`config.mk`:
```
export PLATFORM = asap7
export DESIGN_NAME = demo_rect_animator
export DESIGN_NICKNAME = d
export VERILOG_FILES = /design/src/rtl/demo_rect_pkg.sv /design/src/rtl/demo_pingpong_ctr.sv /design/src/rtl/demo_rect_animator.sv
export SDC_FILE = /design/constraint.sdc
export NUM_CORES = 1
export LEC_CHECK = 0
export ABC_CLOCK_PERIOD_IN_PS = 760
export BUFFER_PORTS_ARGS = -buffer_cell BUFx3_ASAP7_75t_R
export CORE_ASPECT_RATIO = 1.25
export CORE_MARGIN = 0.75
export CORE_UTILIZATION = 33
export CORNER = WC
export DETAILED_ROUTE_END_ITERATION = 8
export GPL_ROUTABILITY_DRIVEN = 1
export PLACE_DENSITY_LB_ADDON = 0.1
export SLEW_MARGIN = 5
export SYNTH_ARGS = -nofsm -noshare
export SYNTH_HDL_FRONTEND = slang
export SYNTH_HIERARCHICAL = 1
export SYNTH_MINIMUM_KEEP_SIZE = 0
export SYNTH_SLANG_ARGS = --single-unit
```
`constraint.sdc`:
```
# times in ps, capacitances in fF
create_clock -name clk -period 760 [get_ports clk]
set_input_delay 76 -clock clk [delete_from_list [all_inputs] [get_ports clk]]
set_output_delay 76 -clock clk [all_outputs]
set_load 1 [all_outputs]
```
`src/rtl/demo_rect_pkg.sv`:
```
// Shared tables and types for the pulsing-rectangle animator: channel centers,
// channel colours and the ping-pong direction enum.
package demo_rect_pkg;

    typedef enum logic {UP = 1'b0, DOWN = 1'b1} dir_e;

    localparam int MAX_RECTS = 4;

    // Index 0 is the least significant entry of each packed table.
    localparam logic [MAX_RECTS-1:0][9:0] CX = {10'd320, 10'd480, 10'd160, 10'd320};
    localparam logic [MAX_RECTS-1:0][9:0] CY = {10'd120, 10'd360, 10'd120, 10'd240};
    localparam logic [MAX_RECTS-1:0][5:0] PALETTE = {6'b111111, 6'b110000, 6'b001100, 6'b000011};

    function automatic logic [10:0] abs_diff(input logic [9:0] a, input logic [9:0] c);
        logic signed [10:0] d;
        d = $signed({1'b0, a}) - $signed({1'b0, c});
        return (d < 0) ? 11'(-d) : 11'(d);
    endfunction

endpackage

```
`src/rtl/demo_pingpong_ctr.sv`:
```
// One channel's size offset, bouncing between 0 and OFFS_MAX by step_i on
// every tick_i.
module demo_pingpong_ctr
    import demo_rect_pkg::*;
#(
    parameter int OFFS_MAX  = 200,
    parameter int RESET_VAL = 0,
    parameter int OW        = $clog2(OFFS_MAX + 1)
) (
    input  logic          clk,
    input  logic          rst_n,
    input  logic          tick_i,
    input  logic [2:0]    step_i,
    output logic [OW-1:0] off_o
);

    dir_e          state_q, state_d;
    logic [OW-1:0] off_q, off_d;
    logic [OW:0]   sum;

    always_ff @(posedge clk or negedge rst_n) begin
        if (!rst_n) begin
            state_q <= UP;
            off_q   <= OW'(RESET_VAL);
        end else begin
            state_q <= state_d;
            off_q   <= off_d;
        end
    end

    // Comparisons carry one extra bit so off+step never wraps.
    always_comb begin
        state_d = state_q;
        off_d   = off_q;
        sum     = {1'b0, off_q} + (OW+1)'(step_i);
        if (tick_i && (step_i != 3'd0)) begin
            case (state_q)
                UP: begin
                    if (sum >= (OW+1)'(OFFS_MAX)) begin
                        off_d   = OW'(OFFS_MAX);
                        state_d = DOWN;
                    end else begin
                        off_d = sum[OW-1:0];
                    end
                end
                DOWN: begin
                    if ({1'b0, off_q} <= (OW+1)'(step_i)) begin
                        off_d   = '0;
                        state_d = UP;
                    end else begin
                        off_d = off_q - OW'(step_i);
                    end
                end
                default: begin
                    state_d = UP;
                end
            endcase
        end
    end

    assign off_o = off_q;

endmodule

```
`src/rtl/demo_rect_animator.sv`:
```
// Multi-rectangle animator: per-frame ping-pong sizes, 2-stage hit/compose pipeline.
// Define DEMO_BLEND_EN to enable the OR-blend compose mode selected by `mode`.
module demo_rect_animator
    import demo_rect_pkg::*;
#(
    parameter int NUM_RECTS = 3,
    parameter int OFFS_MAX  = 200,
    parameter int BASE_HW   = 20,
    parameter int BASE_HH   = 20
) (
    input  logic       clk,
    input  logic       rst_n,
    input  logic [9:0] pix_x,
    input  logic [9:0] pix_y,
    input  logic       video_active,
    input  logic       hsync_in,
    input  logic       vsync_in,
    input  logic [2:0] speed,
    input  logic       pause,
    input  logic       mode,
    output logic [5:0] rgb_out,
    output logic       hsync_out,
    output logic       vsync_out,
    output logic       frame_tick
);

    localparam int OW = $clog2(OFFS_MAX + 1);

    logic                 vs_d_q;
    logic                 frame_tick_q;
    logic [OW-1:0]        off [NUM_RECTS];
    logic [NUM_RECTS-1:0] hit_d, hit_q;
    logic                 act_q, hs_q, vs_q;
    logic [5:0]           rgb_d, rgb_q;
    logic                 hs2_q, vs2_q;

    // Frame edge detection on the pixel clock.
    always_ff @(posedge clk or negedge rst_n) begin
        if (!rst_n) begin
            vs_d_q       <= 1'b0;
            frame_tick_q <= 1'b0;
        end else begin
            vs_d_q       <= vsync_in;
            frame_tick_q <= vsync_in & ~vs_d_q;
        end
    end

    for (genvar ch = 0; ch < NUM_RECTS; ch++) begin : g_ch
        demo_pingpong_ctr #(
            .OFFS_MAX  (OFFS_MAX),
            .RESET_VAL ((ch * OFFS_MAX) / 4),
            .OW        (OW)
        ) u_ctr (
            .clk    (clk),
            .rst_n  (rst_n),
            .tick_i (frame_tick_q & ~pause),
            .step_i (speed),
            .off_o  (off[ch])
        );
    end

    always_comb begin
        hit_d = '0;
        for (int ch = 0; ch < NUM_RECTS; ch++) begin
            hit_d[ch] = ({1'b0, abs_diff(pix_x, CX[ch])} < (12'(BASE_HW) + 12'(off[ch])))
                     && ({1'b0, abs_diff(pix_y, CY[ch])} < (12'(BASE_HH) + 12'(off[ch] >> 1)));
        end
    end

    // Stage 1: per-channel hits and aligned control.
    always_ff @(posedge clk or negedge rst_n) begin
        if (!rst_n) begin
            hit_q <= '0;
            act_q <= 1'b0;
            hs_q  <= 1'b0;
            vs_q  <= 1'b0;
        end else begin
            hit_q <= hit_d;
            act_q <= video_active;
            hs_q  <= hsync_in;
            vs_q  <= vsync_in;
        end
    end

`ifdef DEMO_BLEND_EN
    always_comb begin
        rgb_d = '0;
        if (act_q) begin
            if (mode) begin
                for (int ch = 0; ch < NUM_RECTS; ch++) begin
                    if (hit_q[ch]) rgb_d = rgb_d | PALETTE[ch];
                end
            end else begin
                for (int ch = NUM_RECTS - 1; ch >= 0; ch--) begin
                    if (hit_q[ch]) rgb_d = PALETTE[ch];
                end
            end
        end
    end
`else
    logic unused_mode;
    assign unused_mode = mode;

    // Scanning downward lets the lowest-index hit overwrite the others.
    always_comb begin
        rgb_d = '0;
        if (act_q) begin
            for (int ch = NUM_RECTS - 1; ch >= 0; ch--) begin
                if (hit_q[ch]) rgb_d = PALETTE[ch];
            end
        end
    end
`endif

    // Stage 2: composed colour and delayed syncs.
    always_ff @(posedge clk or negedge rst_n) begin
        if (!rst_n) begin
            rgb_q <= '0;
            hs2_q <= 1'b0;
            vs2_q <= 1'b0;
        end else begin
            rgb_q <= rgb_d;
            hs2_q <= hs_q;
            vs2_q <= vs_q;
        end
    end

    assign rgb_out    = rgb_q;
    assign hsync_out  = hs2_q;
    assign vsync_out  = vs2_q;
    assign frame_tick = frame_tick_q;

endmodule

```
`asap7_excerpts/config.mk`:
```
# From asap7/config.mk (excerpt)
# A value set with ?= is a default, which the design's own settings replace.
export DONT_USE_CELLS          = *x1p*_ASAP7* *xp*_ASAP7*
export DONT_USE_CELLS          += SDF* ICG*
export IO_PLACER_H             ?= M4
export IO_PLACER_V             ?= M5
export MIN_ROUTING_LAYER       ?= M2
export MIN_CLK_ROUTING_LAYER   ?= M4
export MAX_ROUTING_LAYER       ?= M7
```
`asap7_excerpts/tech.lef`:
```
# From asap7/lef/asap7_tech_1x_201209.lef (excerpt)
LAYER M1
  TYPE ROUTING ;
  DIRECTION VERTICAL ;
  PITCH 0.036 ;
  WIDTH 0.018 ;
END M1
LAYER M2
  TYPE ROUTING ;
  DIRECTION HORIZONTAL ;
  WIDTH 0.018 ;
  PITCH 0.045 0.036 ;
END M2
LAYER M3
  TYPE ROUTING ;
  DIRECTION VERTICAL ;
  PITCH 0.036 ;
  WIDTH 0.018 ;
END M3
LAYER M4
  TYPE ROUTING ;
  DIRECTION HORIZONTAL ;
  PITCH 0.048 ;
  WIDTH 0.024 ;
END M4
LAYER M5
  TYPE ROUTING ;
  DIRECTION VERTICAL ;
  PITCH 0.048 ;
  WIDTH 0.024 ;
END M5
LAYER M6
  TYPE ROUTING ;
  DIRECTION HORIZONTAL ;
  PITCH 0.064 ;
  WIDTH 0.032 ;
END M6
LAYER M7
  TYPE ROUTING ;
  DIRECTION VERTICAL ;
  PITCH 0.064 ;
  WIDTH 0.032 ;
  TYPE ROUTING ;
  DIRECTION VERTICAL ;
END M7
# From asap7/lef/asap7sc7p5t_28_R_1x_220121a.lef (excerpt)
SITE asap7sc7p5t
  CLASS CORE ;
  SIZE 0.054 BY 0.270 ;
END asap7sc7p5t
```
`asap7_excerpts/setRC.tcl`:
```
# From asap7/setRC.tcl (excerpt)
# Resistance in kohm and capacitance in fF, per um of wire. Final timing uses extracted values instead.
set_layer_rc -layer M2 -resistance 4.62311E-02 -capacitance 1.84542E-01
set_layer_rc -layer M3 -resistance 3.63251E-02 -capacitance 1.53955E-01
set_layer_rc -layer M4 -resistance 2.03083E-02 -capacitance 1.89434E-01
set_layer_rc -layer M5 -resistance 1.93005E-02 -capacitance 1.71593E-01
set_layer_rc -layer M6 -resistance 1.18619E-02 -capacitance 1.76146E-01
set_layer_rc -layer M7 -resistance 1.25311E-02 -capacitance 1.47030E-01
set_wire_rc -signal -resistance 3.23151E-02 -capacitance 1.73323E-01
set_wire_rc -clock -resistance 5.13971E-02 -capacitance 1.44549E-01
```
`asap7_excerpts/cells.lib`:
```
/* Excerpt of the cell library that the flow read, with its values unchanged. It holds, for a
   selection of cell families, the type with the most instances after synthesis of the first run.
   Some cells of the worst setup path after layout of the first run are included. Delay tables are
   given for some arcs of that path, cut to the rows and columns near its slews and loads. Where
   several tables fit an arc's edges, the slowest sets its delay; tables that set no delay on this
   path are left out. Units and nominal conditions, the same in each file, are given once.
   Everything else is left out. */
/* asap7/lib/NLDM/asap7sc7p5t_AO_RVT_SS_nldm_211120.lib.gz */
library (asap7sc7p5t_AO_RVT_SS_nldm_211120) {
  delay_model : table_lookup;
  capacitive_load_unit (1,ff);
  leakage_power_unit : "1pW";
  time_unit : "1ps";
  voltage_unit : "1V";
  input_threshold_pct_fall : 50;
  input_threshold_pct_rise : 50;
  nom_temperature : 100;
  nom_voltage : 0.63;
  output_threshold_pct_fall : 50;
  output_threshold_pct_rise : 50;
  slew_lower_threshold_pct_fall : 10;
  slew_lower_threshold_pct_rise : 10;
  slew_upper_threshold_pct_fall : 90;
  slew_upper_threshold_pct_rise : 90;
  operating_conditions (PVT_0P63V_100C) {
    process : 1;
    temperature : 100;
    voltage : 0.63;
  }
  lu_table_template (delay_template_7x7_x1) {
    variable_1 : input_net_transition;
    variable_2 : total_output_net_capacitance;
  }
  cell (AO21x1_ASAP7_75t_R) {
    area : 0.08748;
    leakage_power () {
      value : 1595.57;
    }
    pin (Y) {
      direction : output;
      function : "(A1 * A2) + (B)";
    }
    pin (A1) {
      direction : input;
      capacitance : 0.514506;
    }
    pin (A2) {
      direction : input;
      capacitance : 0.528252;
    }
    pin (B) {
      direction : input;
      capacitance : 0.529141;
    }
  }
  cell (AO221x1_ASAP7_75t_R) {
    area : 0.1458;
    pin (Y) {
      direction : output;
      function : "(A1 * A2) + (B1 * B2) + (C)";
      timing () {
        related_pin : "B1";
        timing_sense : positive_unate;
        timing_type : combinational;
        when : "(A1 * !A2 * B2 * !C)";
        cell_fall (delay_template_7x7_x1) {
          index_1 ("10, 20, 40");
          index_2 ("0.72, 1.44, 2.88");
          values ( \
            "42.4893, 47.9806, 56.9991", \
            "44.7449, 50.2475, 59.2692", \
            "50.1474, 55.6475, 64.7587" \
          );
        }
      }
    }
    pin (A1) {
      direction : input;
      capacitance : 0.437155;
    }
    pin (A2) {
      direction : input;
      capacitance : 0.404668;
    }
    pin (B1) {
      direction : input;
      capacitance : 0.483656;
    }
    pin (B2) {
      direction : input;
      capacitance : 0.451061;
    }
    pin (C) {
      direction : input;
      capacitance : 0.447895;
    }
  }
  cell (AO32x1_ASAP7_75t_R) {
    area : 0.11664;
    pin (Y) {
      direction : output;
      function : "(A1 * A2 * A3) + (B1 * B2)";
      timing () {
        related_pin : "B2";
        timing_sense : positive_unate;
        timing_type : combinational;
        when : "(A1 * A2 * !A3 * B1)";
        cell_fall (delay_template_7x7_x1) {
          index_1 ("10, 20, 40");
          index_2 ("0.72, 1.44, 2.88");
          values ( \
            "44.4481, 49.647, 58.4521", \
            "47.0937, 52.4011, 61.1537", \
            "53.621, 58.9036, 67.6824" \
          );
        }
      }
    }
    pin (A1) {
      direction : input;
      capacitance : 0.466978;
    }
    pin (A2) {
      direction : input;
      capacitance : 0.382854;
    }
    pin (A3) {
      direction : input;
      capacitance : 0.431154;
    }
    pin (B1) {
      direction : input;
      capacitance : 0.415392;
    }
    pin (B2) {
      direction : input;
      capacitance : 0.373094;
    }
  }
}
/* asap7/lib/NLDM/asap7sc7p5t_INVBUF_RVT_SS_nldm_220122.lib.gz */
library (asap7sc7p5t_INVBUF_RVT_SS_nldm_211120) {
  lu_table_template (delay_template_7x7_x1) {
    variable_1 : input_net_transition;
    variable_2 : total_output_net_capacitance;
  }
  cell (INVx1_ASAP7_75t_R) {
    area : 0.04374;
    leakage_power () {
      value : 707.158;
    }
    pin (Y) {
      direction : output;
      function : "!A";
      timing () {
        related_pin : "A";
        timing_sense : negative_unate;
        timing_type : combinational;
        cell_fall (delay_template_7x7_x1) {
          index_1 ("40, 80");
          index_2 ("0.72, 1.44, 2.88");
          values ( \
            "17.9629, 23.5335, 31.9242", \
            "24.2246, 32.2549, 44.0278" \
          );
        }
      }
    }
    pin (A) {
      direction : input;
      capacitance : 0.578766;
    }
  }
}
/* asap7/lib/NLDM/asap7sc7p5t_OA_RVT_SS_nldm_211120.lib.gz */
library (asap7sc7p5t_OA_RVT_SS_nldm_211120) {
  lu_table_template (delay_template_7x7_x1) {
    variable_1 : input_net_transition;
    variable_2 : total_output_net_capacitance;
  }
  cell (OA211x2_ASAP7_75t_R) {
    area : 0.11664;
    pin (Y) {
      direction : output;
      function : "(A1 * B * C) + (A2 * B * C)";
      timing () {
        related_pin : "B";
        timing_sense : positive_unate;
        timing_type : combinational;
        when : "(A1 * A2 * C)";
        cell_fall (delay_template_7x7_x1) {
          index_1 ("5, 10, 20, 40, 80");
          index_2 ("1.44, 2.88, 5.76");
          values ( \
            "52.6754, 58.8834, 68.6641", \
            "54.3689, 60.5942, 70.3764", \
            "57.5715, 63.7942, 73.5612", \
            "64.5959, 70.8144, 80.6286", \
            "79.7972, 85.8514, 95.6142" \
          );
        }
      }
    }
    pin (A1) {
      direction : input;
      capacitance : 0.452518;
    }
    pin (A2) {
      direction : input;
      capacitance : 0.481403;
    }
    pin (B) {
      direction : input;
      capacitance : 0.364942;
    }
    pin (C) {
      direction : input;
      capacitance : 0.375156;
    }
  }
}
/* asap7/lib/NLDM/asap7sc7p5t_SEQ_RVT_SS_nldm_220123.lib */
library (asap7sc7p5t_SEQ_RVT_SS_nldm_220123) {
  lu_table_template (delay_template_7x7) {
    variable_1 : input_net_transition;
    variable_2 : total_output_net_capacitance;
  }
  cell (DFFASRHQNx1_ASAP7_75t_R) {
    area : 0.37908;
    pin (QN) {
      direction : output;
      function : "IQN";
      timing () {
        related_pin : "CLK";
        timing_sense : non_unate;
        timing_type : rising_edge;
        cell_fall (delay_template_7x7) {
          index_1 ("10, 20, 40");
          index_2 ("2.88, 5.76, 11.52");
          values ( \
            "105.75, 126.286, 158.988", \
            "109.433, 129.978, 162.66", \
            "116.347, 136.878, 169.595" \
          );
        }
      }
    }
    pin (CLK) {
      direction : input;
      capacitance : 0.433982;
    }
    pin (D) {
      direction : input;
      capacitance : 0.527811;
    }
    pin (RESETN) {
      direction : input;
      capacitance : 0.704025;
    }
    pin (SETN) {
      direction : input;
      capacitance : 1.02641;
    }
    ff (IQN,IQNN) {
      clear : "!SETN";
      clocked_on : "CLK";
      next_state : "!D";
      preset : "!RESETN";
    }
  }
}
/* asap7/lib/NLDM/asap7sc7p5t_SIMPLE_RVT_SS_nldm_211120.lib.gz */
library (asap7sc7p5t_SIMPLE_RVT_SS_nldm_211120) {
  cell (AND3x1_ASAP7_75t_R) {
    area : 0.08748;
    leakage_power () {
      value : 1507.8;
    }
    pin (Y) {
      direction : output;
      function : "(A * B * C)";
    }
    pin (A) {
      direction : input;
      capacitance : 0.548668;
    }
    pin (B) {
      direction : input;
      capacitance : 0.511133;
    }
    pin (C) {
      direction : input;
      capacitance : 0.510343;
    }
  }
  cell (NAND2x1_ASAP7_75t_R) {
    area : 0.08748;
    leakage_power () {
      value : 1019.9;
    }
    pin (Y) {
      direction : output;
      function : "(!A) + (!B)";
    }
    pin (A) {
      direction : input;
      capacitance : 0.924899;
    }
    pin (B) {
      direction : input;
      capacitance : 0.924444;
    }
  }
  cell (XNOR2x2_ASAP7_75t_R) {
    area : 0.16038;
    leakage_power () {
      value : 3279.96;
    }
    pin (Y) {
      direction : output;
      function : "(A * B) + (!A * !B)";
    }
    pin (A) {
      direction : input;
      capacitance : 0.902191;
    }
    pin (B) {
      direction : input;
      capacitance : 0.858791;
    }
  }
}
```
* Word level (Yosys, flattened, before mapping)
Cells that the tools add are included.
** Word-level totals
- Input bits :: 30
- Word-level logic and storage cells :: 96
- Output and inout bits :: 9
- Register bits after elaboration :: 42
** Operators by class
- Multiplexer cells :: 28
- Bitwise logic cells :: 7
- Add/subtract/negate cells :: 24
- Reduce and logical (&&, ||, !) cells :: 5
- Magnitude comparators :: 18
** Operators by type and width (number)
- $lt 11x1->1 const B :: 6
- $mux 11 :: 6
- $neg 11->11 :: 6
- $mux 8 :: 6
- $pmux 8 s2 :: 3
- $lt 11x8->1 :: 3
- $lt 11x9->1 :: 3
- $sub 10x9->11 const B :: 3
- $add 5x8->9 const A :: 3
- $add 8x3->9 :: 3
- $ge 9x8->1 const B :: 3
- $add 5x7->8 const A :: 3
- $le 8x3->1 :: 3
- $mux 6 :: 4
- $sub 8x3->8 :: 3
- $sub 10x8->11 const B :: 2
- $sub 10x7->11 const B :: 1
- $mux 1 :: 6
- $pmux 1 s2 :: 3
- $not 1->1 :: 5
- $logic_and 1x1->1 :: 4
- $reduce_bool 3->1 :: 1
- $and 1x1->1 :: 2

* Depth between registers and ports, before layout
Gate-level depths: netlist of the first run.
- Word-level depth :: 5
- Gate-level depth with buffers :: 11
- Mapped depth without buffers :: 10

* Hierarchy
Netlist of the first run, hierarchy kept.
** Modules (own cells, without submodules)
- demo_rect_animator :: times used 1, cells each 518, area an instance 56.702 µm²
- demo_pingpong_ctr :: times used 3, cells each 97, area an instance 12.714 µm²

* Worst setup path after synthesis of the first run
OpenSTA, ideal clock, no wires.
- Kind :: flip-flop to flip-flop
- Start point :: register g_ch[0].u_ctr.off_q[3]
- End point :: register hit_q[0]
- Period minus slack after synthesis :: 558.5 ps
- Data required time :: 747.1 ps
- Setup time :: 12.9 ps
- Setup slack :: 201.5 ps
- Data arrival time :: 545.6 ps
- Stages on the path, launching flop included :: 12
- Cells stage by stage :: DFFASRHQNx1 BUFx12f INVx8 BUFx2 AND2x2 XNOR2x2 OR4x1 AND4x1 OR3x1 AO21x1 OA211x2 OA221x2
** Between the ends
- Longest elaborated chain between the ends :: 3
- Elaborated cells between the ends (all ways) :: 5
- Those cells by class :: add/sub: 2; order compare: 2; reduce/logical: 1
** Ends and longest elaborated chain
- start: declaration :: line demo_pingpong_ctr.sv:18 : logic [OW-1:0] off_q, off_d;
- start signal: assignment :: line demo_pingpong_ctr.sv:24 : off_q <= OW'(RESET_VAL);
- $add 5x8->9 / $add 5x7->8 (equally long branches) :: line demo_rect_animator.sv:65, demo_rect_animator.sv:66
- $lt 11x9->1 / $lt 11x8->1 (equally long branches) :: line demo_rect_animator.sv:65, demo_rect_animator.sv:66
- $logic_and 1x1->1 * :: line demo_rect_animator.sv:66 : && ({1'b0, abs_diff(pix_y, CY[ch])} < (12'(BASE_HH) + 12'(off[ch] >> 1)));
- via hit_d[0] :: line demo_rect_animator.sv:32 : logic [NUM_RECTS-1:0] hit_d, hit_q;
- end signal: assignment :: line demo_rect_animator.sv:78 : hit_q <= hit_d;
- end: declaration :: line demo_rect_animator.sv:32
Mark *: on every way through the listed nets, which the timed path passes. The rest lies on a longest branch.
A chain may end at the register's enable or synchronous reset.

* Final worst setup path of the first run
- Start point :: register g_ch[2].u_ctr.off_q[3]
- End point :: register hit_q[2]
** Between the ends
- Longest elaborated chain between the ends :: 3
- Elaborated cells between the ends (all ways) :: 5
- Those cells by class :: add/sub: 2; order compare: 2; reduce/logical: 1
** Ends and longest elaborated chain (line)
- start: declaration :: demo_pingpong_ctr.sv:18
- start signal: assignment :: demo_pingpong_ctr.sv:24
- $add 5x8->9 / $add 5x7->8 (equally long branches) :: demo_rect_animator.sv:65, demo_rect_animator.sv:66
- $lt 11x9->1 / $lt 11x8->1 (equally long branches) :: demo_rect_animator.sv:65, demo_rect_animator.sv:66
- $logic_and 1x1->1 * :: demo_rect_animator.sv:66
- via hit_d[2] :: demo_rect_animator.sv:32
Marks and branches as above.

* The excerpt's cells in the synthesized netlist of the first run
** Instances and area
- INVx1 :: number 73, area 3.193 µm²
- AO21x1 :: number 72, area 6.299 µm²
- XNOR2x2 :: number 56, area 8.981 µm²
- AND3x1 :: number 53, area 4.636 µm²
- NAND2x1 :: number 47, area 4.112 µm²
- DFFASRHQNx1 :: number 39, area 14.784 µm²
- OA211x2 :: number 36, area 4.199 µm²
- AO221x1 :: number 16, area 2.333 µm²
- AO32x1 :: number 13, area 1.516 µm²
- other types (42) :: number 404, area 44.790 µm²
- total :: number 809, area 94.843 µm²

* Slew, load and delay along the final worst setup path of the first run
Extracted parasitics: loads include the wires, and delays are computed at the effective capacitance, not at the whole load.
** Start of the path
- Kind :: flip-flop to flip-flop
- Clock arrival at the launching flip-flop :: 84.0 ps
** Arcs
- DFFASRHQNx1 :: arc CLK to QN, transitions rise to fall, wire delay to the input 0.0 ps, input transition 38.4 ps, load capacitance 10.18 fF, arc delay 160.3 ps, output arrival 244.3 ps
- INVx8 :: arc A to Y, transitions fall to rise, wire delay to the input 2.2 ps, input transition 136.2 ps, load capacitance 11.64 fF, arc delay 41.8 ps, output arrival 288.3 ps
- INVx1 :: arc A to Y, transitions rise to fall, wire delay to the input 3.9 ps, input transition 58.3 ps, load capacitance 2.17 fF, arc delay 32.5 ps, output arrival 324.6 ps
- OA211x2 :: arc B to Y, transitions fall to fall, wire delay to the input 0.3 ps, input transition 36.2 ps, load capacitance 0.43 fF, arc delay 58.9 ps, output arrival 383.9 ps
- AO32x1 :: arc B2 to Y, transitions fall to fall, wire delay to the input 0.0 ps, input transition 20.3 ps, load capacitance 0.78 fF, arc delay 47.6 ps, output arrival 431.5 ps
- AO221x1 :: arc B1 to Y, transitions fall to fall, wire delay to the input 0.1 ps, input transition 20.6 ps, load capacitance 0.54 fF, arc delay 43.5 ps, output arrival 475.1 ps
- OA211x2 :: arc B to Y, transitions fall to fall, wire delay to the input 0.0 ps, input transition 17.9 ps, load capacitance 1.46 fF, arc delay 56.9 ps, output arrival 532.1 ps
- AO211x2 :: arc A2 to Y, transitions fall to fall, wire delay to the input 0.3 ps, input transition 24.2 ps, load capacitance 0.74 fF, arc delay 37.9 ps, output arrival 570.3 ps
- AO32x1 :: arc A1 to Y, transitions fall to fall, wire delay to the input 0.1 ps, input transition 13.1 ps, load capacitance 1.27 fF, arc delay 46.3 ps, output arrival 616.8 ps
- AOI211x1 :: arc C to Y, transitions fall to rise, wire delay to the input 0.1 ps, input transition 24.0 ps, load capacitance 0.81 fF, arc delay 23.9 ps, output arrival 640.8 ps
** At the end point
- Data arrival time :: 640.9 ps
- Data required time :: 818.4 ps
- Setup slack :: 177.5 ps

==> results.md, run 1 <==
* Status: complete, no violations
* H-tree depth at 2
* Vias in the first global route at 7004
* Syn Inst Count at 809
* Adder-Cell Fraction of Synth Area at 3.321%
* Final Hold Viols at 0
* First-pass GRT wire length at 3487 um
* Grt ovf at 0
* Largest net degree at the start of global routing at 40
* Max Buffers Root-to-Sink at 2
* CP Class: register to register
* Number of detailed-route iterations in the first pass at 4
* Leak at 1062 nW
* Post-Place Cells at 970
* Relative slew slack at 29.36%
* Final period utilization at 76.65%
* Cell area after synthesis at 94.84 um^2
* Syn avg cell area at 0.1172 um^2
* Postcts setup bufs at 0
* Setup-failing EPs final at 0
* Total negative slack at 0 ps
* Routed M3 length at 1195 um
* Drt wl/cell at 2.278 um
* Die height at 20.45 um
* CP Capture Type: register
* Drt total wl at 2235 um
* Simple-gate share of the synthesized area at 26.73%
* RR Startpoint: g_ch[2].u_ctr/off_o[3]$_DFFE_PN0P_
* XOR/XNOR share of the synthesized area at 12.76%
* M4 wire len at 117 um
* Count leader, synth: INVx1
* Placer Congestion at 0.5567
* Hold path depth at 2
* Worst Setup Start Kind: register
* Most common library cells after synthesis: INVx1 (73), AO21x1 (72), XNOR2x2 (56), AND3x1 (53), NAND2x1 (47)
* Vias at 7645
* CP max FO at 15
* Post-synthesis sequential area ratio at 15.59%
* Fin. max-slew vios at 0
* Post-Layout Cell Count at 981
* Flop2flop setup slack at 177 ps
* Gr usage total at 7.793%
* Synth warnings at 35
* Hold endpoint: hs_q$_DFF_PN0_
* Worst reg2reg path endpoint: hit_q[2]$_DFF_PN0_
* Worst vdd ir at 0.001434 V
* Hold Crit Start: hsync_in
* Clock-pin slew on the worst setup and hold paths at 40 ps
* RSZ-0062 raised after global routing: no
* Num CTS Buffers at 5
* Clk Latency, worst-skew pair at 87 ps
* Die Wd at 16.66 um
* Crit path time final at 582.5 ps
* Synth Flop Type: DFFASRHQNx1
* #FFs+latches synth at 39
* Worst EP arrival at 641 ps
* Post_cts resized at 0
* Starting Density at 33.67%
* Drc violations at 0
* Core ar. at 281.7 um^2
* Detailed Route Iter0 Violations at 160
* Fmax at 1717 MHz
* Std cell rows at 69
* Routed length on M2 at 878 um
* DIE AREA at 340.8 um^2
* Compound-Gate Fraction of Synth Area at 30.84%
* DRT antenna net count at 0
* Layout cell share with drive strength beyond 1 at 35.71%
* Port Buffer Count at 37
* IO Count at 39
* Largest family of logic cells by synthesized area: compound AO/OA/AOI/OAI gates
* Post-synth top area cell: DFFASRHQNx1
* Post-synthesis async set-or-reset flop share at 100.0%
* Yosys top cell area share at 15.59%
* Worst r2r path cells at 9
* PwrDens at 3074 nW/um^2
* Area growth, synth to finish at 5.073%
* Vias per cell at 7.793
* Setup Skew at 7.080 ps
* Critical Path RT at 818 ps
* Worst hold path type: primary input to register
* CTS tree: done
* Largest cells by area after synthesis: DFFASRHQNx1 (16%), XNOR2x2 (9.5%), AO21x1 (6.6%), AND3x1 (4.9%), OA21x2 (4.6%)
* Root buffer cell: BUFx4
* DP Wirelength at 1717 um
* Total clock sinks at 39
* Least-Margin Pin Slew at 226.0 ps
* Max-Cap Viols at 0
* Yosys cell types at 51
* Nets at 881
* # diodes at 0
==> cell usage in the layout, fill, tap and decap left out, types with 10 or more instances in the layout <==
| master | count |
|---|---|
| AOI21x1 | 16 |
| INVx1 | 73 |
| NOR2x1 | 23 |
| NAND2x1 | 47 |
| AO221x1 | 16 |
| OR3x1 | 40 |
| MAJx2 | 10 |
| OA21x2 | 43 |
| XOR2x2 | 14 |
| AO32x1 | 13 |
| DFFASRHQNx1 | 39 |
| OR2x2 | 18 |
| AO21x1 | 72 |
| AND2x2 | 27 |
| TIEHIx1 | 39 |
| INVx2 | 18 |
| OAI21x1 | 27 |
| XNOR2x2 | 56 |
| BUFx3 | 37 |
| AND4x1 | 14 |
| OA211x2 | 36 |
| OR4x1 | 17 |
| AND3x1 | 53 |
==> worst max-delay path, stage by stage, from the launching register on <==
cell and delay, ps:
DFFASRHQNx1 160, INVx8 42, INVx1 32, OA211x2 59, AO32x1 48, AO221x1 44
OA211x2 57, AO211x2 38, AO32x1 46, AOI211x1 24
==> logic make-up after synthesis <==
group / Yosys count
other: 4
flip-flops: 39
adder cells (fa/ha/maj): 19
XOR/XNOR: 75
AO/OA/AOI/OAI: 256
buffers and inverters: 146
AND/OR/NAND/NOR: 270
==> state kept, by name, summed over array words and instances, names as in the netlist <==
register / count
frame_tick: 1
g_ch.u_ctr/off_o: 24
vsync_out: 1
hsync_out: 1
rgb_out: 3
act_q: 1
hit_q: 3
vs_q: 1
g_ch.u_ctr/state_q: 3
hs_q: 1
==> final cells by class <==
type	count	area, um^2
timing repair buffer	40	3.455
tap	138	4.024
clock inverter	2	0.1750
sequential	39	14.78
tie	39	1.706
clock buffer	6	0.7144
fill	1430	182.0
inverter	97	4.943
multi-input combinational	620	69.85
==> per-layer routing <==
layer,share of wire [%],up-vias,global-route usage [%]
M1,-,2894,-
M2,39,4348,17.48
M3,53,372,17.63
M4,5.2,31,0.7904
M5,1.9,0,1.360
M6,0,0,0
M7,0,-,0
==> through the flow <==
step | power (mW) | worst slack [ps] | util [%] | area (um^2) | hold WS, ps
6_report | 0.3063 | 177.5 | 35.38 | 99.65 | 9.361
5_1_grt | 0.3198 | 152.5 | 35.38 | 99.65 | 2.941
4_1_cts | 0.3079 | 175.9 | 35.38 | 99.65 | 5.826
3_5_place_dp | 0.2729 | 153.5 | 34.98 | 98.55 | 68.03
3_3_place_gp | 0.2711 | 154.4 | 34.98 | 98.55 | 68.69
2_1_floorplan | 0.2599 | 201.5 | - | 96.37 | 33.16
==> how the worst max path moves through the flow <==
stage | start | to | slack [ps]
after floorplan | g_ch[0].u_ctr/off_o[3]$_DFFE_PN0P_ | hit_q[0]$_DFF_PN0_ | 202
after global placement | pix_x[2] | hit_q[0]$_DFF_PN0_ | 154
after detailed placement | pix_x[2] | hit_q[0]$_DFF_PN0_ | 153
after CTS | g_ch[2].u_ctr/off_o[3]$_DFFE_PN0P_ | hit_q[2]$_DFF_PN0_ | 176
after global routing | g_ch[2].u_ctr/off_o[3]$_DFFE_PN0P_ | hit_q[2]$_DFF_PN0_ | 152
final | g_ch[2].u_ctr/off_o[3]$_DFFE_PN0P_ | hit_q[2]$_DFF_PN0_ | 177
==> report_power, final <==
group | internal, mW | switching [mW]
registers | 0.0436 | 0.0158
clock network | 0.0148 | 0.0191
logic | 0.113 | 0.0988
==> repair_timing <==
item                       CTS  global route
hold endpoints to repair     3             0
hold buffers                 3             0
setup endpoints to repair    0             0
No activity file was read; power rests on OpenSTA's default activity.
==> inputs of run 2 (changes only) <==
--- a/config.mk
+++ b/config.mk
@@ -5,7 +5,8 @@
 export SDC_FILE = /design/constraint.sdc
 export NUM_CORES = 1
 export LEC_CHECK = 0
-export ABC_CLOCK_PERIOD_IN_PS = 760
+export ABC_AREA = 1
+export ABC_CLOCK_PERIOD_IN_PS = 580
 export BUFFER_PORTS_ARGS = -buffer_cell BUFx3_ASAP7_75t_R
 export CORE_ASPECT_RATIO = 1.25
 export CORE_MARGIN = 0.75
==> constraint.sdc (replaced) <==
# times in ps, capacitances in fF
create_clock -name clk -period 580 [get_ports clk]
set_input_delay 58 -clock clk [delete_from_list [all_inputs] [get_ports clk]]
set_output_delay 58 -clock clk [all_outputs]
set_load 1 [all_outputs]
==> run 2 against run 1 <==
Net effect:
- global-route usage decreased by 0.34 points
- critical path type unchanged
- sequential share of layout area decreased by 2.2 points
- total power increased to 2.6 times the previous value
- sequential cell count unchanged
- largest cell class unchanged
- cell count increased by 18%
==> results.md, run 2 <==
* Status: complete, no violations
* Final period utilization at 89.50%
* Placer Congestion at 0.5304
* Number of detailed-route iterations in the first pass at 4
* Setup WS post-layout at 60.91 ps
* Drc violations at 0
* Largest cells by area after synthesis: DFFASRHQNx1 (14%), XOR2x2 (12%), AOI21x1 (11%), NOR2x1 (10%), OAI21x1 (7.6%)
* Placed cell area at 115.7 um^2
* Most common library cells after synthesis: NOR2x1 (128), INVx1 (111), AOI21x1 (102), NAND2x1 (81), XOR2x2 (81)
* DP Wirelength at 1891 um
* Synth warnings at 35
* Crit path time final at 519.1 ps
* Num CTS Buffers at 5
* Least-Margin Pin Slew at 219.1 ps
* Std cell rows at 74
* IO Count at 39
* Fmax at 1926 MHz
* Port Buffer Count at 37
* Fillers at 1701
* # diodes at 0
* Fin util at 36.42%
* Drt total wl at 2210 um
* Cell area after synthesis at 107.3 um^2
* Worst hold path type: primary input to async pin
* Worst vdd ir at 0.002001 V
* RSZ-0062 raised after global routing: no
* Vias per cell at 6.381
* Final Hold Viols at 0
* Vias at 7408
* Max-Cap Viols at 0
* Syn avg cell area at 0.1169 um^2
* Total negative slack at 0 ps
* Core ar. at 321.5 um^2
* Worst EP arrival at 581 ps
* Detailed Route Iter0 Violations at 99
* DIE AREA at 381.7 um^2
* Pwr Total at 786.7 uW
* Post-synth top area cell: DFFASRHQNx1
* Post-Layout Cell Count at 1161
* CTS tree: done
* Worst Setup Start Kind: register
* Post_cts resized at 0
* CP max FO at 2
* Clock-pin slew on the worst setup and hold paths at 40 ps
* Yosys top cell area share at 13.78%
* Setup-failing EPs final at 0
* #FFs+latches synth at 39
* Logic pwr share at 80.8%
* Post-Place Cells at 1146
* Root buffer cell: BUFx4
* Starting Density at 33.37%
* Yosys cell types at 41
* Relative slew slack at 31.54%
* Count leader, synth: NOR2x1
* Largest register FFs at 24
* Int Pwr at 386.6 uW
* Fin. max-slew vios at 0
* Gr usage total at 7.448%
* Die height at 21.66 um
* Die Wd at 17.63 um
* Layout cell share with drive strength beyond 1 at 27.94%
* Grt ovf at 0
* Max Buffers Root-to-Sink at 2
* Largest net degree at the start of global routing at 40
* Sw power at 399.0 uW
* CP Class: register to register
* Syn Inst Count at 918
* Vias in the first global route at 7186
* Commonest non-fill, non-tap cell in the layout: NOR2x1
* Clock share of power at 5.5%
* Hold WS at 13.69 ps
* Seq pwr share at 13.8%
* Drt wl/cell at 1.904 um
* Leak at 1116 nW
* Most frequent cells in the layout: NOR2x1 (128), INVx1 (111), AOI21x1 (102)
* Worst slack, placed at 40.15 ps
* Total clock sinks at 39
* CP Capture Type: register
* Nets at 1051
* Clk Latency, worst-skew pair at 87 ps
* H-tree depth at 2
* Sw frac at 50.71%
* Critical Path RT at 641 ps
* Setup Skew at 5.637 ps
* First-pass GRT wire length at 3616 um
* Post-synthesis sequential area ratio at 13.78%
* Area growth, synth to finish at 9.160%
* Synth Flop Type: DFFASRHQNx1
* DRT antenna net count at 0
* PwrDens at 6718 nW/um^2
* Cell area after layout at 117.1 um^2
* Post-synthesis async set-or-reset flop share at 100.0%
## run 2: cell types whose count changed in the layout (fill, tap and decap cells not counted), sizes merged, moves of 48 or more
cell,change
AOI21,+86
NOR2,+111
NAND2,+48
XNOR2,-53
XOR2,+73
## run 2: layer usage
metal	wire (um)	GRT usage, %
M7	0	0
M6	0	0
M5	26	1.274
M4	82	1.377
M3	1193	16.55
M2	907	16.53
## run 2: cell type report
class	instances	area (um^2)	area share, %
clock inverters	2	0.1895	0.1619
repair buffers	76	6.167	5.266
flip-flops and latches	39	14.78	12.62
multi-input cells	711	82.16	70.16
tie cells	39	1.706	1.457
inverters	140	7.100	6.063
well taps	148	4.316	3.685
clock buffers	6	0.6853	0.5852
## run 2: worst max-delay path, stage by stage, from the launching register on
cell         delay [ps]
DFFASRHQNx1          96
AND2x2               42
FAx1                 31
INVx1                29
FAx1                 50
NOR2x1               48
NAND2x1              36
NOR2x1               27
XOR2x2               53
AO21x1               27
AO21x1               23
OA21x2               32
## run 2: final timing paths
check	from	endpoint	slack [ps]	cells past startpoint
worst max-delay path	g_ch[0].u_ctr/off_o[0]$_DFFE_PN0P_	g_ch[0].u_ctr/off_o[6]$_DFFE_PN0P_	61	11
min in group clk	hsync_in	hs_q$_DFF_PN0_	15	3
max in group asynchronous	rst_n	g_ch[1].u_ctr/off_o[1]$_DFFE_PN1P_	451	2
worst max register to register	g_ch[0].u_ctr/off_o[0]$_DFFE_PN0P_	g_ch[0].u_ctr/off_o[6]$_DFFE_PN0P_	61	11
worst min-delay path	rst_n	hs_q$_DFF_PN0_	14	2
worst min register to register	hs_q$_DFF_PN0_	hsync_out$_DFF_PN0_	69	1
## run 2: repair_timing
action	4_1_cts	5_1_grt
endpoints found under the setup margin	0	0
hold endpoints to repair	20	0
setup buffers	0	0
hold buffers	7	0
## run 2: cells by family after synthesis
family	Yosys count	share of synthesized area, %
flops	39	13.78
fa+ha+maj	10	1.835
xor+xnor	95	14.28
buf+inv	164	9.473
compound gates	240	25.37
simple gates	366	35.09
other cells	4	0.1631
## run 2: power groups by stage
stage	Clock, mW	Sequential [mW]	Combinational, mW
2_1_floorplan	0	0.118	0.563
3_3_place_gp	0	0.110	0.640
3_5_place_dp	0	0.110	0.640
4_1_cts	0.0451	0.109	0.642
5_1_grt	0.0473	0.111	0.673
6_report	0.0431	0.108	0.635
==> inputs of run 3 (changes only) <==
--- a/config.mk
+++ b/config.mk
@@ -6,7 +6,7 @@
 export NUM_CORES = 1
 export LEC_CHECK = 0
 export ABC_AREA = 1
-export ABC_CLOCK_PERIOD_IN_PS = 580
+export ABC_CLOCK_PERIOD_IN_PS = 543
 export BUFFER_PORTS_ARGS = -buffer_cell BUFx3_ASAP7_75t_R
 export CORE_ASPECT_RATIO = 1.25
 export CORE_MARGIN = 0.75
==> constraint.sdc (replaced) <==
# times in ps, capacitances in fF
create_clock -name clk -period 543 [get_ports clk]
set_input_delay 54.3 -clock clk [delete_from_list [all_inputs] [get_ports clk]]
set_output_delay 54.3 -clock clk [all_outputs]
set_load 1 [all_outputs]
==> run 3 against run 2 <==
Net effect:
- clock power fell by 5.1%
- cell count grew 2.2%
- routed wire length is 2.9% higher
- sequential cell count stayed put
- total power rose by 7.8%
- largest cell class unchanged
- sequential share of layout area down 0.17 points
- worst hold slack worse by 12 ps
==> results.md, run 3 (synthesis results as in run 2) <==
* Status: complete, no violations
* Setup Skew at 8.162 ps
* Drt wl/cell at 1.917 um
* M4 wire len at 71 um
* Detailed Route Iter0 Violations at 83
* CP max FO at 2
* Max-Cap Viols at 0
* Layout cell share with drive strength beyond 1 at 29.67%
* Worst Setup Start Kind: register
* Placed cell area at 117.4 um^2
* Worst EP arrival at 573 ps
* Worst hold path type: primary input to async pin
* Vias in the first global route at 7283
* Crit-path max cell delay at 98 ps
* CTS tree: done
* Starting Density at 33.37%
* Critical-path cell list: AND2x2 -> FAx1 -> INVx1 -> FAx1 -> NOR2x1 -> NAND2x1 -> NOR2x1 -> XOR2x2 -> AO21x1 -> AO21x1 -> OA21x2
* Crit path time final at 511.8 ps
* Routed M3 length at 1230 um
* DRT antenna net count at 0
* Final Hold Viols at 0
* Number of detailed-route iterations in the first pass at 2
* Critical path depth at 11
* Relative slew slack at 36.07%
* CP Capture Type: register
* Fin. max-slew vios at 0
* Num CTS Buffers at 5
* Vias at 7514
* DIE AREA at 381.7 um^2
* Max Buffers Root-to-Sink at 2
* Nets at 1076
* Std cell rows at 74
* Commonest non-fill, non-tap cell in the layout: NOR2x1
* Die Wd at 17.63 um
* Critical Path RT at 604 ps
* Area growth, synth to finish at 10.68%
* H-tree depth at 2
* Top delay family on crit path: simple AND/OR/NAND/NOR gates
* Placer Congestion at 0.5385
* IO Count at 39
* Leak at 1141 nW
* CP Class: register to register
* Cell area after layout at 118.7 um^2
* Vias per cell at 6.336
* Slowest CP cell: DFFASRHQNx1
* Root buffer cell: BUFx4
* Final period utilization at 94.25%
* Total clock sinks at 39
* RSZ-0062 raised after global routing: no
* Hold WS at 1.311 ps
* Clk Latency, worst-skew pair at 88 ps
* Buf+Inv Stages, Crit Path at 1
* Grt ovf at 0
* Drc violations at 0
* Port Buffer Count at 37
* DP Wirelength at 1949 um
* Least-Margin Pin Slew at 204.6 ps
* # diodes at 0
* Gr usage total at 7.619%
* Worst vdd ir at 0.002233 V
* Worst r2r path cells at 11
* Core ar. at 321.5 um^2
* Setup-failing EPs final at 0
* PwrDens at 7140 nW/um^2
* First-pass GRT wire length at 3672 um
* Fmax at 1954 MHz
* Die height at 21.66 um
* Drt total wl at 2273 um
* Fillers at 1786
* Largest net degree at the start of global routing at 30
* Routed length on M2 at 949 um
* Most frequent cells in the layout: NOR2x1 (128), INVx1 (111), AOI21x1 (102)
* Largest register FFs at 24
* Clock-pin slew on the worst setup and hold paths at 41 ps
[run 3: timing repair]
action,in CTS,in global routing
resized for setup,0,0
setup buffers,0,0
endpoints found under the hold margin,26,0
hold buffers,8,0
[run 3: cell type report]
| cell class | instances | area [um^2] | share of cell area, % |
|---|---|---|---|
| tap | 148 | 4.316 | 3.635 |
| clock inverter | 3 | 0.2333 | 0.1965 |
| multi-input combinational | 711 | 82.16 | 69.19 |
| tie | 39 | 1.706 | 1.437 |
| sequential | 39 | 14.78 | 12.45 |
| timing repair buffer | 101 | 7.932 | 6.680 |
| clock buffer | 5 | 0.5103 | 0.4298 |
| inverter | 140 | 7.100 | 5.980 |
[run 3: worst paths after layout]
| check | start | endpoint | slack (ps) |
|---|---|---|---|
| worst max-delay path | g_ch[2].u_ctr/off_o[0]$_DFFE_PN0P_ | g_ch[2].u_ctr/off_o[6]$_DFFE_PN1P_ | 31 |
| min in group clk | hsync_in | hs_q$_DFF_PN0_ | 12 |
| worst max register to register | g_ch[2].u_ctr/off_o[0]$_DFFE_PN0P_ | g_ch[2].u_ctr/off_o[6]$_DFFE_PN1P_ | 31 |
| worst min register to register | hs_q$_DFF_PN0_ | hsync_out$_DFF_PN0_ | 68 |
| worst min-delay path | rst_n | g_ch[0].u_ctr/off_o[4]$_DFFE_PN0P_ | 1 |
| max in group asynchronous | rst_n | g_ch[1].u_ctr/off_o[0]$_DFFE_PN0P_ | 412 |
[run 3: where the power goes]
part / switching [mW] / leakage, nW / internal (mW)
clock network: 0.0259 / 11.8 / 0.0150
logic: 0.383 / 1030 / 0.314
registers: 0.0218 / 97.3 / 0.0868
total: 0.431 / 1140 / 0.416
[run 3: routing by layer]
| layer | up-vias | track usage, % | part of all wire [%] |
|---|---|---|---|
| M1 | 3123 | - | - |
| M6 | 0 | 0 | 0 |
| M7 | - | 0 | 0 |
| M4 | 20 | 1.200 | 3.1 |
| M2 | 4224 | 17.29 | 42 |
| M5 | 0 | 1.114 | 0.92 |
| M3 | 147 | 16.92 | 54 |
[run 3: through the flow]
stage / cells / TNS [ps] / util, % / setup WS, ps / total power, mW
finish: 1186 / 0 / 36.93 / 31.23 / 0.8478
global route: 1186 / 0 / 36.93 / 1.663 / 0.8943
CTS: 1186 / 0 / 36.93 / 24.60 / 0.8570
detailed placement: 1170 / 0 / 36.52 / 7.611 / 0.8130
global placement: 1170 / 0 / 36.52 / 11.04 / 0.8128
floorplan: 953 / -59.83 / - / -20.36 / 0.7275
